### config.mk
export PLATFORM = ihp-sg13g2
export DESIGN_NAME = hazard_interlock
export DESIGN_NICKNAME = d
export VERILOG_FILES = /design/src/rtl/hazard_interlock_pkg.sv /design/src/rtl/hazard_interlock_reg_pending_counter.sv /design/src/rtl/hazard_interlock.sv
export SDC_FILE = /design/constraint.sdc
export NUM_CORES = 1
export LEC_CHECK = 0
export BUFFER_PORTS_ARGS = -buffer_cell sg13g2_buf_2
export CORE_MARGIN = 24
export CORE_UTILIZATION = 60
export DETAILED_ROUTE_END_ITERATION = 8
export GPL_ROUTABILITY_DRIVEN = 0
export MAX_ROUTING_LAYER = Metal4
export PLACE_DENSITY = 0.77
export SYNTH_ARGS = -nofsm -noshare
export SYNTH_HDL_FRONTEND = slang
export SYNTH_SLANG_ARGS = --single-unit
export TNS_END_PERCENT = 1
### constraint.sdc
create_clock -name clock -period 2.7 [get_ports clock]
set_input_delay 0 -clock clock [delete_from_list [all_inputs] [get_ports clock]]
set_output_delay 0 -clock clock [all_outputs]
set_load 0.01 [all_outputs]
### src/rtl/hazard_interlock_pkg.sv
// Shared constants for the register-dependency scoreboard.
// Also holds instruction-word field positions used by decode.
package hazard_interlock_pkg;

    localparam logic [4:0] REG_ZERO = 5'd0;
    localparam int NUM_REGS = 32;
    localparam int REG_W = 5;

    // Field positions of rs/rt/rd in the instruction word
    localparam int RS_LSB = 21;
    localparam int RT_LSB = 16;
    localparam int RD_LSB = 11;

    // Bits needed to hold 0..max_inflight
    function automatic int cnt_width(input int max_inflight);
        return $clog2(max_inflight + 1);
    endfunction

endpackage

### src/rtl/hazard_interlock_reg_pending_counter.sv
// Pending-write counter for one architectural register.
// Retirement of an empty counter is held at 0 and flagged.
module reg_pending_counter #(
    parameter int CW = 2
) (
    input  logic          clock,
    input  logic          reset,
    input  logic          i_inc,
    input  logic          i_ret,
    output logic [CW-1:0] o_count,
    output logic [CW-1:0] o_count_nxt,
    output logic          o_underflow
);

    logic [CW-1:0] r_cnt;
    logic          w_dec;
    logic [CW-1:0] w_nxt;

    // Next count: a retire only decrements a non-empty counter
    always_comb begin
        w_dec = i_ret & (r_cnt != '0);
        w_nxt = r_cnt + CW'(i_inc) - CW'(w_dec);
    end

    // Count register
    always_ff @(posedge clock) begin
        if (reset) r_cnt <= '0;
        else       r_cnt <= w_nxt;
    end

    assign o_count     = r_cnt;
    assign o_count_nxt = w_nxt;
    assign o_underflow = i_ret & (r_cnt == '0);

endmodule

### src/rtl/hazard_interlock.sv
// Register-dependency scoreboard beside decode.
// Stalls on RAW hazards and on saturated per-register write counts.
module hazard_interlock
    import hazard_interlock_pkg::*;
#(
    parameter int MAX_INFLIGHT = 3,
    parameter int BYPASS_WB    = 1,
    parameter int TIMEOUT      = 64
) (
    input  logic       clock,
    input  logic       reset,
    input  logic       dec_valid,
    input  logic [4:0] dec_rs,
    input  logic [4:0] dec_rt,
    input  logic       dec_uses_rs,
    input  logic       dec_uses_rt,
    input  logic [4:0] dec_rd,
    input  logic       dec_writes_rd,
    input  logic [4:0] wb_rd,
    input  logic       wb_we,
    output logic       stall,
    output logic       issue,
    output logic       underflow_err,
    output logic       deadlock_err,
    output logic       pending_any
);

    localparam int CW = cnt_width(MAX_INFLIGHT);

    logic [CW-1:0] w_cnt [NUM_REGS];
    logic [CW-1:0] w_nxt [NUM_REGS];
    logic          w_uf  [NUM_REGS];

    logic r_underflow;
    logic r_deadlock;
    logic r_pending;
    logic [7:0] r_run;

    logic w_raw_rs;
    logic w_raw_rt;
    logic w_waw_full;
    logic w_stall;
    logic w_any_nxt;
    logic w_any_uf;

    assign w_cnt[0] = '0;
    assign w_nxt[0] = '0;
    assign w_uf[0]  = 1'b0;

    for (genvar r = 1; r < NUM_REGS; r++) begin : g_cnt
        logic w_inc;
        logic w_ret;
        assign w_inc = issue & dec_writes_rd & (dec_rd == 5'(r));
        assign w_ret = wb_we & (wb_rd == 5'(r));
        reg_pending_counter #(.CW(CW)) u_cnt (
            .clock       (clock),
            .reset       (reset),
            .i_inc       (w_inc),
            .i_ret       (w_ret),
            .o_count     (w_cnt[r]),
            .o_count_nxt (w_nxt[r]),
            .o_underflow (w_uf[r])
        );
    end

    // Hazard compare; a same-cycle retirement bypasses one pending write
    always_comb begin
        logic [CW-1:0] w_c_rs;
        logic [CW-1:0] w_c_rt;
        logic          w_b_rs;
        logic          w_b_rt;
        w_c_rs = w_cnt[dec_rs];
        w_c_rt = w_cnt[dec_rt];
        w_b_rs = (BYPASS_WB != 0) & wb_we & (wb_rd == dec_rs);
        w_b_rt = (BYPASS_WB != 0) & wb_we & (wb_rd == dec_rt);
        w_raw_rs = dec_uses_rs & (dec_rs != REG_ZERO) & (w_c_rs != '0)
                 & !(w_b_rs & (w_c_rs == CW'(1)));
        w_raw_rt = dec_uses_rt & (dec_rt != REG_ZERO) & (w_c_rt != '0)
                 & !(w_b_rt & (w_c_rt == CW'(1)));
        w_waw_full = dec_writes_rd & (dec_rd != REG_ZERO)
                   & (w_cnt[dec_rd] == CW'(MAX_INFLIGHT))
                   & !(wb_we & (wb_rd == dec_rd));
        w_stall = dec_valid & (w_raw_rs | w_raw_rt | w_waw_full);
    end

    // Reduce next-state counts and underflow strobes
    always_comb begin
        w_any_nxt = 1'b0;
        w_any_uf  = 1'b0;
        for (int r = 1; r < NUM_REGS; r++) begin
            w_any_nxt = w_any_nxt | (w_nxt[r] != '0);
            w_any_uf  = w_any_uf | w_uf[r];
        end
    end

    // Stall-run timer, sticky error flags and pending summary
    always_ff @(posedge clock) begin
        if (reset) begin
            r_run       <= '0;
            r_underflow <= 1'b0;
            r_deadlock  <= 1'b0;
            r_pending   <= 1'b0;
        end else begin
            if (!w_stall)           r_run <= '0;
            else if (r_run != 8'hFF) r_run <= r_run + 8'd1;
            if (w_any_uf) r_underflow <= 1'b1;
            if (w_stall && r_run == 8'(TIMEOUT - 1)) r_deadlock <= 1'b1;
            r_pending <= w_any_nxt;
        end
    end

    assign stall         = w_stall;
    assign issue         = dec_valid & !w_stall;
    assign underflow_err = r_underflow;
    assign deadlock_err  = r_deadlock;
    assign pending_any   = r_pending;

endmodule

==> results.txt, run 1 <==
Final hold vios - 0
Routed WL per cell - 30.5 um
Row count - 39
Number of global-route vias before repair - 7581
CTS H-tree lvls - 4
Iteration-0 DRC Markers - 898
Worst VDD drop - 10.6 mV
Post-DP HPWL - 28500 um
Skew final - 0.00537 ns
Clock sinks - 73
Share of the synthesized area in the top cell type - 25.6%
Die Ht - 201 um
WL Metal3 - 16900 um
# port buffers - 31
CTS max path bufs - 2
CTS Buf Count - 17
CP Class - flop to flop
Slew margin rel. - 84.1%
Fmax - 387 MHz
Congestion Overflow GR - 0
Failing checks - fanout limit
Clk Tree Root Cell - buf_8
Hold_ws - 0.0720 ns
Sequential area share after synthesis - 25.6%
I/O pin cnt - 32
Synth Warn # - 1
CTS tree - built
Tapcell count - 0
Residual DRC count - 0
Period utilisation layout - 95.8%
Synth unique cells - 36
ANT nets after route - 0
PD cells - 204 mW/mm2
Setup crit end kind - flop
Inserted Diodes - 0
Post-Synthesis Cell Area - 0.0140 mm2
Fin util - 67.4%
CP arrival - 2.76 ns
Die width - 201 um
Slew Limit Fails - 0
Initial Utilization - 62.2%
DR vias - 8031
Dpl cells - 1134
Worst EP required - 2.88 ns
Critical-path maximum fanout - 8
Initial antenna violation count - 0
Final cell count without fillers - 1163
Synthesized area per cell - 13.3 um2
WL Metal2 - 15100 um
Ranking of synthesized cells by area - dfrbpq_1 26%, mux4_1 8.4%, nor2_1 6.2%
P&R area growth vs syn - 8.40%
Unrepaired setup endpoints after global routing - no
First-pass GRT wire length - 53200 um
Core area - 0.0225 mm2
DR vias/cell - 6.91
Clock latency at the later pin of the worst-skew pair - 0.30 ns
Placement-stage worst setup slack - -0.0255 ns
Clk slew on worst S/H paths - 0.03 ns
CP startpoint kind - flop
Top_reg_cell synth - dfrbpq_1
Top sig layer - Metal4
Fin nets - 1185
Post-synthesis cell count - 1055
Static leakage - 533 nW
Max-cap violation count - 0
Final WS setup - 0.114 ns
Pin count of the biggest net entering global routing - 17
Share of cells above drive strength 1 - 6.45%
Total track usage - 16.4%
Cell taking the most area after synthesis - dfrbpq_1
Final min period - 2.59 ns
Die area - 0.0403 mm2
Pins over their fanout limit - 1
Metal4 wire length - 3390 um
# setup viols final - 0
Post-Route WL - 35400 um
Hold Crit Class - input port to flop
Pre-antenna DRT Iters - 5
Status - finished, violations left
Worst slew pin tran - 0.398 ns
Register bit count reported by yosys - 73
## worst max-delay path, stage by stage, from the launching register on
cell	delay, ns
dfrbpq_1	0.24
inv_1	0.09
o21ai_1	0.09
a221oi_1	0.20
a221oi_1	0.11
a221oi_1	0.25
and4_1	0.32
buf_8	0.13
buf_1	0.14
and3_1	0.21
xor2_1	0.12
nor3_1	0.15
nand4_1	0.14
nor4_1	0.17
a21oi_1	0.09
## through the flow
stage / cell area, um2 / setup TNS, ns / total power, mW
6_report: 15200 / 0 / 3.10
5_1_grt: 15200 / 0 / 3.18
4_1_cts: 15100 / 0 / 3.11
3_5_place_dp: 14300 / -0.0255 / 1.82
3_3_place_gp: 14300 / -0.0516 / 1.82
2_1_floorplan: 14500 / 0 / 1.76
## repair_timing
action / in CTS / in global routing
hold buffers: 1 / 0
setup buffers: 0 / 4
setup endpoints to repair: 0 / 2
resized for setup: 0 / 5
endpoints found under the hold margin: 5 / 0
## cell families after synthesis
kind of cell / Yosys count / share of synthesized area [%]
compound gates: 144 / 10.3
xor+xnor: 49 / 5.08
buf+inv: 179 / 11.7
flops: 73 / 25.6
mux: 61 / 12.3
other cells: 1 / 0.0519
simple gates: 548 / 35.0
## layer usage
layer | GRT usage [%] | up-vias
Metal4 | 0.523 | 0
Metal2 | 27.7 | 3659
Metal5 | - | -
Metal3 | 19.9 | 519
Metal1 | - | 3853
## layout make-up
| type | instances | area, um2 |
|---|---|---|
| fill | 1149 | 7330 |
| clock buffer | 17 | 749 |
| timing repair buffer | 152 | 1240 |
| tie | 73 | 530 |
| inverter | 39 | 212 |
| sequential | 73 | 3580 |
| clock inverter | 7 | 38.1 |
| multi-input combinational | 802 | 8820 |
## power breakdown
group / switching [mW] / internal, mW / total (mW)
clock network: 0.383 / 0.894 / 1.28
logic: 0.197 / 0.145 / 0.342
registers: 0.00448 / 1.47 / 1.48
total: 0.585 / 2.51 / 3.10
## state kept, by name (all words and copies together) (netlist names)
signal,cells
underflow_err,1
pending_any,1
deadlock_err,1
r_run,8
g_cnt.u_cnt.o_count,62
## path summary, 6_finish.rpt
path                                                      startpoint                   endpoint  slack (ns)  cells after the start
worst max register to register  g_cnt[4].u_cnt.o_count[0]$_SDFF_PP0_     pending_any$_SDFF_PP0_        0.11                     14
worst min-delay path                                       dec_valid  deadlock_err$_SDFFE_PP0P_        0.07                      5
worst max-delay path            g_cnt[4].u_cnt.o_count[0]$_SDFF_PP0_     pending_any$_SDFF_PP0_        0.11                     14
worst min register to register             deadlock_err$_SDFFE_PP0P_  deadlock_err$_SDFFE_PP0P_        0.32                      2
## Yosys cell counts (9+ instances only)
master    count
nor2_1      120
buf_1        94
nand2_1      91
dfrbpq_1     73
nand3_1      61
o21ai_1      58
nor3_1       50
nand4_1      48
a21oi_1      46
and2_1       43
nor2b_1      40
inv_1        39
mux4_1       31
mux2_1       30
xor2_1       29
nand2b_1     21
xnor2_1      20
a22oi_1      19
buf_2        18
and3_1       15
nor4_1       15
buf_4        14
or2_1        14
buf_8        12
a21o_1       11
a221oi_1     10
and4_1        9
## cell usage in the layout (no fill, tap or decap), drive strengths merged, types with 21 or more instances in the layout
| master | count |
|---|---|
| a21oi | 46 |
| tiehi | 73 |
| nand3 | 61 |
| buf | 168 |
| and2 | 43 |
| xor2 | 29 |
| inv | 46 |
| nand4 | 48 |
| dfrbpq | 73 |
| o21ai | 58 |
| nand2b | 21 |
| mux4 | 31 |
| nor3 | 50 |
| nor2 | 121 |
| nor2b | 41 |
| nand2 | 93 |
| mux2 | 30 |
Note: power is estimated with default switching activity, not from simulation.
==> run 2, diff against run 1 <==
Settings changed: BUFFER_PORTS_ARGS -buffer_cell sg13g2_buf_2 to -buffer_cell sg13g2_buf_4.
==> run 2 against run 1 <==
  * The run still ends with fanout limit unresolved
  * Worst hold slack gained 0.039 ns
  * Utilization decreased by 0.13 points
  * Final area is 0.19% lower
  * Critical path type unchanged
  * Largest cell class unchanged
==> results.txt, run 2 (synthesis gave the netlist of run 1 again) <==
Status - finished, violations left
NetSw - 0.594 mW (+1.6%)
Slowest cell on crit path - nand4_1
Post-Route WL - 35600 um (+0.46%)
Static leakage - 522 nW (-2.0%)
P&R area growth vs syn - 8.20%
Max stage delay on crit path - 0.29 ns (-0.03 ns)
Row count - 39 (unchanged)
CP Class - flop to flop
Unrepaired setup endpoints after global routing - no
CP startpoint kind - flop
Tapcell count - 0 (unchanged)
Final hold vios - 0 (unchanged)
Pin count of the biggest net entering global routing - 17 (unchanged)
Post-DP HPWL - 28400 um (-0.29%)
Worst slew pin tran - 0.477 ns (+0.0798 ns)
Final WS setup - 0.107 ns (-0.00691 ns)
First-pass GRT wire length - 53900 um (+1.5%)
Period utilisation layout - 96.0% (+0.26 points)
Initial Utilization - 62.2% (unchanged)
Worst reg2reg path startpoint - g_cnt[28].u_cnt.o_count[0]$_SDFF_PP0_
Highest-count cells in the layout ignoring fill and taps - 120 x nor2_1, 91 x nand2_1, 87 x buf_1, 73 x dfrbpq_1, 73 x tiehi
Clock sinks - 73 (unchanged)
Core area - 0.0225 mm2 (unchanged)
Pins over their fanout limit - 1 (unchanged)
# port buffers - 31 (unchanged)
Sw Share - 19.1% (+0.20 points)
Clk Tree Root Cell - buf_8
Initial antenna violation count - 0 (unchanged)
Residual DRC count - 0 (unchanged)
Die Ht - 201 um (unchanged)
Final min period - 2.59 ns (+0.00691 ns)
Clock power frac - 41.2% (about the same)
ANT nets after route - 0 (unchanged)
I/O pin cnt - 32 (unchanged)
Total power - 3.11 mW (+0.51%)
Failing checks - fanout limit
Critical-path maximum fanout - 8 (unchanged)
Slew Limit Fails - 0 (unchanged)
Setup crit end kind - flop
Number of global-route vias before repair - 7685 (+1.4%)
Internal power - 2.52 mW (+0.26%)
Die width - 201 um (unchanged)
Slew margin rel. - 81.0% (-3.2 points)
Clk slew on worst S/H paths - 0.03 ns (about the same)
Clock latency at the later pin of the worst-skew pair - 0.31 ns (about the same)
Worst VDD drop - 9.95 mV (-5.8%)
Die area - 0.0403 mm2 (unchanged)
CTS Buf Count - 17 (unchanged)
DR vias - 8173 (+1.8%)
CTS tree - built
Reg power frac - 47.5% (-0.2 points)
Dpl cells - 1119 (-1.3%)
Fmax - 386 MHz (-0.27%)
Hold path start - dec_valid
CTS H-tree lvls - 4 (unchanged)
Max reg flops - 62 (unchanged)
Hold Crit Class - input port to flop
Max-cap violation count - 0 (unchanged)
Final TNS setup - 0 ns (unchanged)
# setup viols final - 0 (unchanged)
Inserted Diodes - 0 (unchanged)
DR vias/cell - 7.13 (+3.2%)
CP Cell Sequence - mux4_1 -> mux2_1 -> a221oi_1 -> o21ai_1 -> nand4_1 -> buf_2 -> and3_1 -> buf_2 -> buf_1 -> a21oi_1 -> a22oi_1 -> nor4_1 -> nand4_1 -> nor4_1 -> a21oi_1
PD cells - 206 mW/mm2 (+0.70%)
CP arrival - 2.77 ns (about the same)
Crit path from - g_cnt[28].u_cnt.o_count[0]$_SDFF_PP0_
Share of cells above drive strength 1 - 6.10% (-0.35 points)
Iteration-0 DRC Markers - 860 (-4.2%)
Most common cell after layout, fill and taps aside - nor2_1
Congestion Overflow GR - 0 (unchanged)
Logic pwr share - 11.3% (+0.3 points)
Fin nets - 1169 (-1.4%)
Total track usage - 16.6% (+0.19 points)
Pre-antenna DRT Iters - 5 (unchanged)
Final cell count without fillers - 1147 (-1.4%)
Placement-stage worst setup slack - 0.0991 ns (+0.125 ns)
Worst EP required - 2.88 ns (about the same)
Skew final - 0.0131 ns (+0.00774 ns)
CTS max path bufs - 2 (unchanged)
Routed WL per cell - 31.0 um (+1.9%)
## run 2: power by group through the flow
stage / combinational, mW / clock (mW) / sequential, mW
after global routing: 0.372 / 1.34 / 1.48
after detailed placement: 0.335 / 0 / 1.49
final: 0.351 / 1.28 / 1.48
after global placement: 0.333 / 0 / 1.49
after floorplan: 0.267 / 0 / 1.49
after CTS: 0.337 / 1.30 / 1.48
## run 2: final cells by class
type / instances / area, um2
multi-input combinational: 802 / 8770
fill: 1197 / 7360
sequential: 73 / 3580
timing repair buffer: 136 / 1260
clock buffer: 17 / 749
tie: 73 / 530
inverter: 39 / 212
clock inverter: 7 / 38.1
## run 2: final timing paths
check / endpoint / cells past startpoint / slack (ns)
setup / recovery: pending_any$_SDFF_PP0_ / 15 / 0.11
hold / removal: r_run[7]$_SDFFE_PP0P_ / 4 / 0.11
setup reg to reg: pending_any$_SDFF_PP0_ / 15 / 0.11
hold reg to reg: r_run[3]$_SDFFE_PP0P_ / 2 / 0.33
## run 2: stage by stage
stage	utilization (%)	hold WS (ns)	area [um2]
5_1_grt	67.3	0.104	15100
6_report	67.3	0.111	15100
2_1_floorplan	-	0.0707	14500
4_1_cts	67.2	0.0753	15100
3_5_place_dp	63.6	0.145	14300
3_3_place_gp	63.6	0.142	14300
## run 2: metal layers
metal,part of all wire [%],GRT usage (%),routed length [um]
Metal4,9.6,0.600,3430
Metal3,47,19.7,16800
Metal2,43,28.6,15400
Metal5,0,-,0
## run 2: what timing repair did
item | in CTS | in global routing
hold buffers | 2 | 0
setup buffers | 0 | 2
setup endpoints to repair | 0 | 1
gates resized for setup | 0 | 0
endpoints found under the hold margin | 1 | 0
## run 2: critical path, delay by kind of cell, from the launching register on
family	cells	cell delay, ns
mux	2	0.35
buf+inv	3	0.39
simple gates	5	0.99
compound gates	5	0.46
flops	1	0.25
==> run 3, diff against run 2 <==
Clock period 2.7 ns to 2.4 ns, I/O delays scaled along.
==> run 3 against run 2 <==
  * Combinational power up 26%
  * Routed wire length grew 6.2%
  * Non-clock buffer count increased by 85
  * The flow still finishes with violations (fanout limit)
  * Cell count grew 7.4%
  * Worst hold slack got worse by 0.089 ns
  * Worst setup slack got worse by 0.044 ns
  * Sequential share of layout area is 1.3 points lower
  * Clock power increased by 15%
  * Die area stayed put
  * Sequential cell count unchanged
  * Maximum frequency grew 11%
==> results.txt, run 3 (synthesis gave the netlist of run 1 again) <==
Period utilisation layout - 97.4% (+1.3 points)
Worst slew pin tran - 0.378 ns (-0.0988 ns)
Design area - 0.0162 mm2 (+6.7%)
Fillers - 1089 (-9.0%)
Total track usage - 17.2% (+0.67 points)
Slew Limit Fails - 0 (unchanged)
CTS tree - built
Clk slew on worst S/H paths - 0.03 ns (about the same)
Post-Route WL - 37800 um (+6.2%)
CTS Buf Count - 17 (unchanged)
Status - finished, violations left
Iteration-0 DRC Markers - 864 (+0.47%)
Skew final - 0.0175 ns (+0.00442 ns)
CTS max path bufs - 2 (unchanged)
Critical-path maximum fanout - 8 (unchanged)
Initial Utilization - 62.2% (unchanged)
CP Class - flop to flop
DR vias - 8427 (+3.1%)
Final hold vios - 0 (unchanged)
Most common cell after layout, fill and taps aside - buf_1
Residual DRC count - 0 (unchanged)
Pre-antenna DRT Iters - 5 (unchanged)
# port buffers - 31 (unchanged)
Static leakage - 490 nW (-6.2%)
Max-cap violation count - 0 (unchanged)
Setup crit end kind - flop
Hold_ws - 0.0225 ns (-0.0890 ns)
Highest-count cells in the layout ignoring fill and taps - 135 x buf_1, 119 x nor2_1, 90 x nand2_1, 73 x tiehi, 61 x nand3_1
Number of global-route vias before repair - 7920 (+3.1%)
Share of cells above drive strength 1 - 11.1% (+5.0 points)
Pin count of the biggest net entering global routing - 17 (unchanged)
P&R area growth vs syn - 15.5%
First-pass GRT wire length - 55600 um (+3.0%)
Post-place instance area - 0.0150 mm2 (+5.2%)
Worst VDD drop - 13.4 mV (+35%)
Hold Crit Class - input port to flop
Clk Tree Root Cell - buf_8
ANT nets after route - 0 (unchanged)
CTS H-tree lvls - 4 (unchanged)
Tapcell count - 0 (unchanged)
I/O pin cnt - 32 (unchanged)
CP arrival - 2.51 ns (-0.26 ns)
Clock latency at the later pin of the worst-skew pair - 0.31 ns (about the same)
Final min period - 2.34 ns (-0.256 ns)
Row count - 39 (unchanged)
PD cells - 222 mW/mm2 (+7.8%)
Routed WL per cell - 30.7 um (-1.1%)
Fin nets - 1254 (+7.3%)
Post-DP HPWL - 30000 um (+5.6%)
Pins over their fanout limit - 1 (unchanged)
Worst EP required - 2.58 ns (-0.30 ns)
Congestion Overflow GR - 0 (unchanged)
Die Ht - 201 um (unchanged)
Initial antenna violation count - 0 (unchanged)
Max reg flops - 62 (unchanged)
Inserted Diodes - 0 (unchanged)
Fmax - 428 MHz (+11%)
Die width - 201 um (unchanged)
Core area - 0.0225 mm2 (unchanged)
CP startpoint kind - flop
Failing checks - fanout limit
Die area - 0.0403 mm2 (unchanged)
DR vias/cell - 6.84 (-4.0%)
Fin util - 71.8% (+4.5 points)
# setup viols final - 0 (unchanged)
Slew margin rel. - 84.9% (+3.9 points)
Clock sinks - 73 (unchanged)
## run 3: metrics by stage
stage                     setup WS [ns]  total power, mW  std cells  setup TNS (ns)
final                            0.0625             3.58       1232               0
after global routing            -0.0700             3.67       1232         -0.0852
after CTS                       0.00143             3.56       1220               0
after detailed placement        -0.0588             2.08       1194         -0.0588
after global placement          -0.0361             2.08       1194         -0.0361
after floorplan                   0.311             1.98       1127               0
## run 3: report_power, final
| part | internal [mW] | switching (mW) |
|---|---|---|
| sequential | 1.66 | 0.00499 |
| clock | 1.01 | 0.466 |
| combinational | 0.204 | 0.239 |
| total | 2.87 | 0.710 |
## run 3: what timing repair did
action | 4_1_cts | 5_1_grt
hold endpoints to repair | 4 | 0
hold buffers | 1 | 0
pin swaps | 2 | 25
setup buffers | 1 | 13
setup endpoints to repair | 1 | 3
resized for setup | 4 | 57
## run 3: metal layers
| metal | global-route usage (%) | vias up | wire (um) | part of all wire, % |
|---|---|---|---|---|
| Metal5 | - | - | 0 | 0 |
| Metal4 | 1.59 | 0 | 3990 | 11 |
| Metal3 | 20.7 | 590 | 17700 | 47 |
| Metal2 | 28.5 | 3849 | 16100 | 43 |
| Metal1 | - | 3988 | - | - |
## run 3: final timing paths
kind	start	to	slack (ns)	cells past startpoint
max	g_cnt[22].u_cnt.o_count[0]$_SDFF_PP0_	pending_any$_SDFF_PP0_	0.06	15
min	dec_valid	deadlock_err$_SDFFE_PP0P_	0.02	5
max reg2reg	g_cnt[22].u_cnt.o_count[0]$_SDFF_PP0_	pending_any$_SDFF_PP0_	0.06	15
min reg2reg	deadlock_err$_SDFFE_PP0P_	deadlock_err$_SDFFE_PP0P_	0.30	2
## run 3: layout make-up
cell class	count	area [um2]	share of cell area [%]
Inverter	39	212	1.31
Tie cell	73	530	3.28
Multi-Input combinational cell	802	8850	54.8
Sequential cell	73	3610	22.3
Clock buffer	17	749	4.64
Clock inverter	7	38.1	0.236
Timing Repair Buffer	221	2170	13.4
## run 3: critical path, stage by stage, from the launching register on
cell and delay [ns]:
dfrbpq_2 0.20, buf_2 0.09, nand2_1 0.05, mux4_1 0.22, a22oi_1 0.12, and4_1 0.18, a221oi_1 0.08, and4_2 0.20
buf_8 0.11, buf_8 0.07, nand4_1 0.05, nand3_1 0.23, nor3_2 0.17, nand4_1 0.17, nor4_2 0.17, a21oi_1 0.09
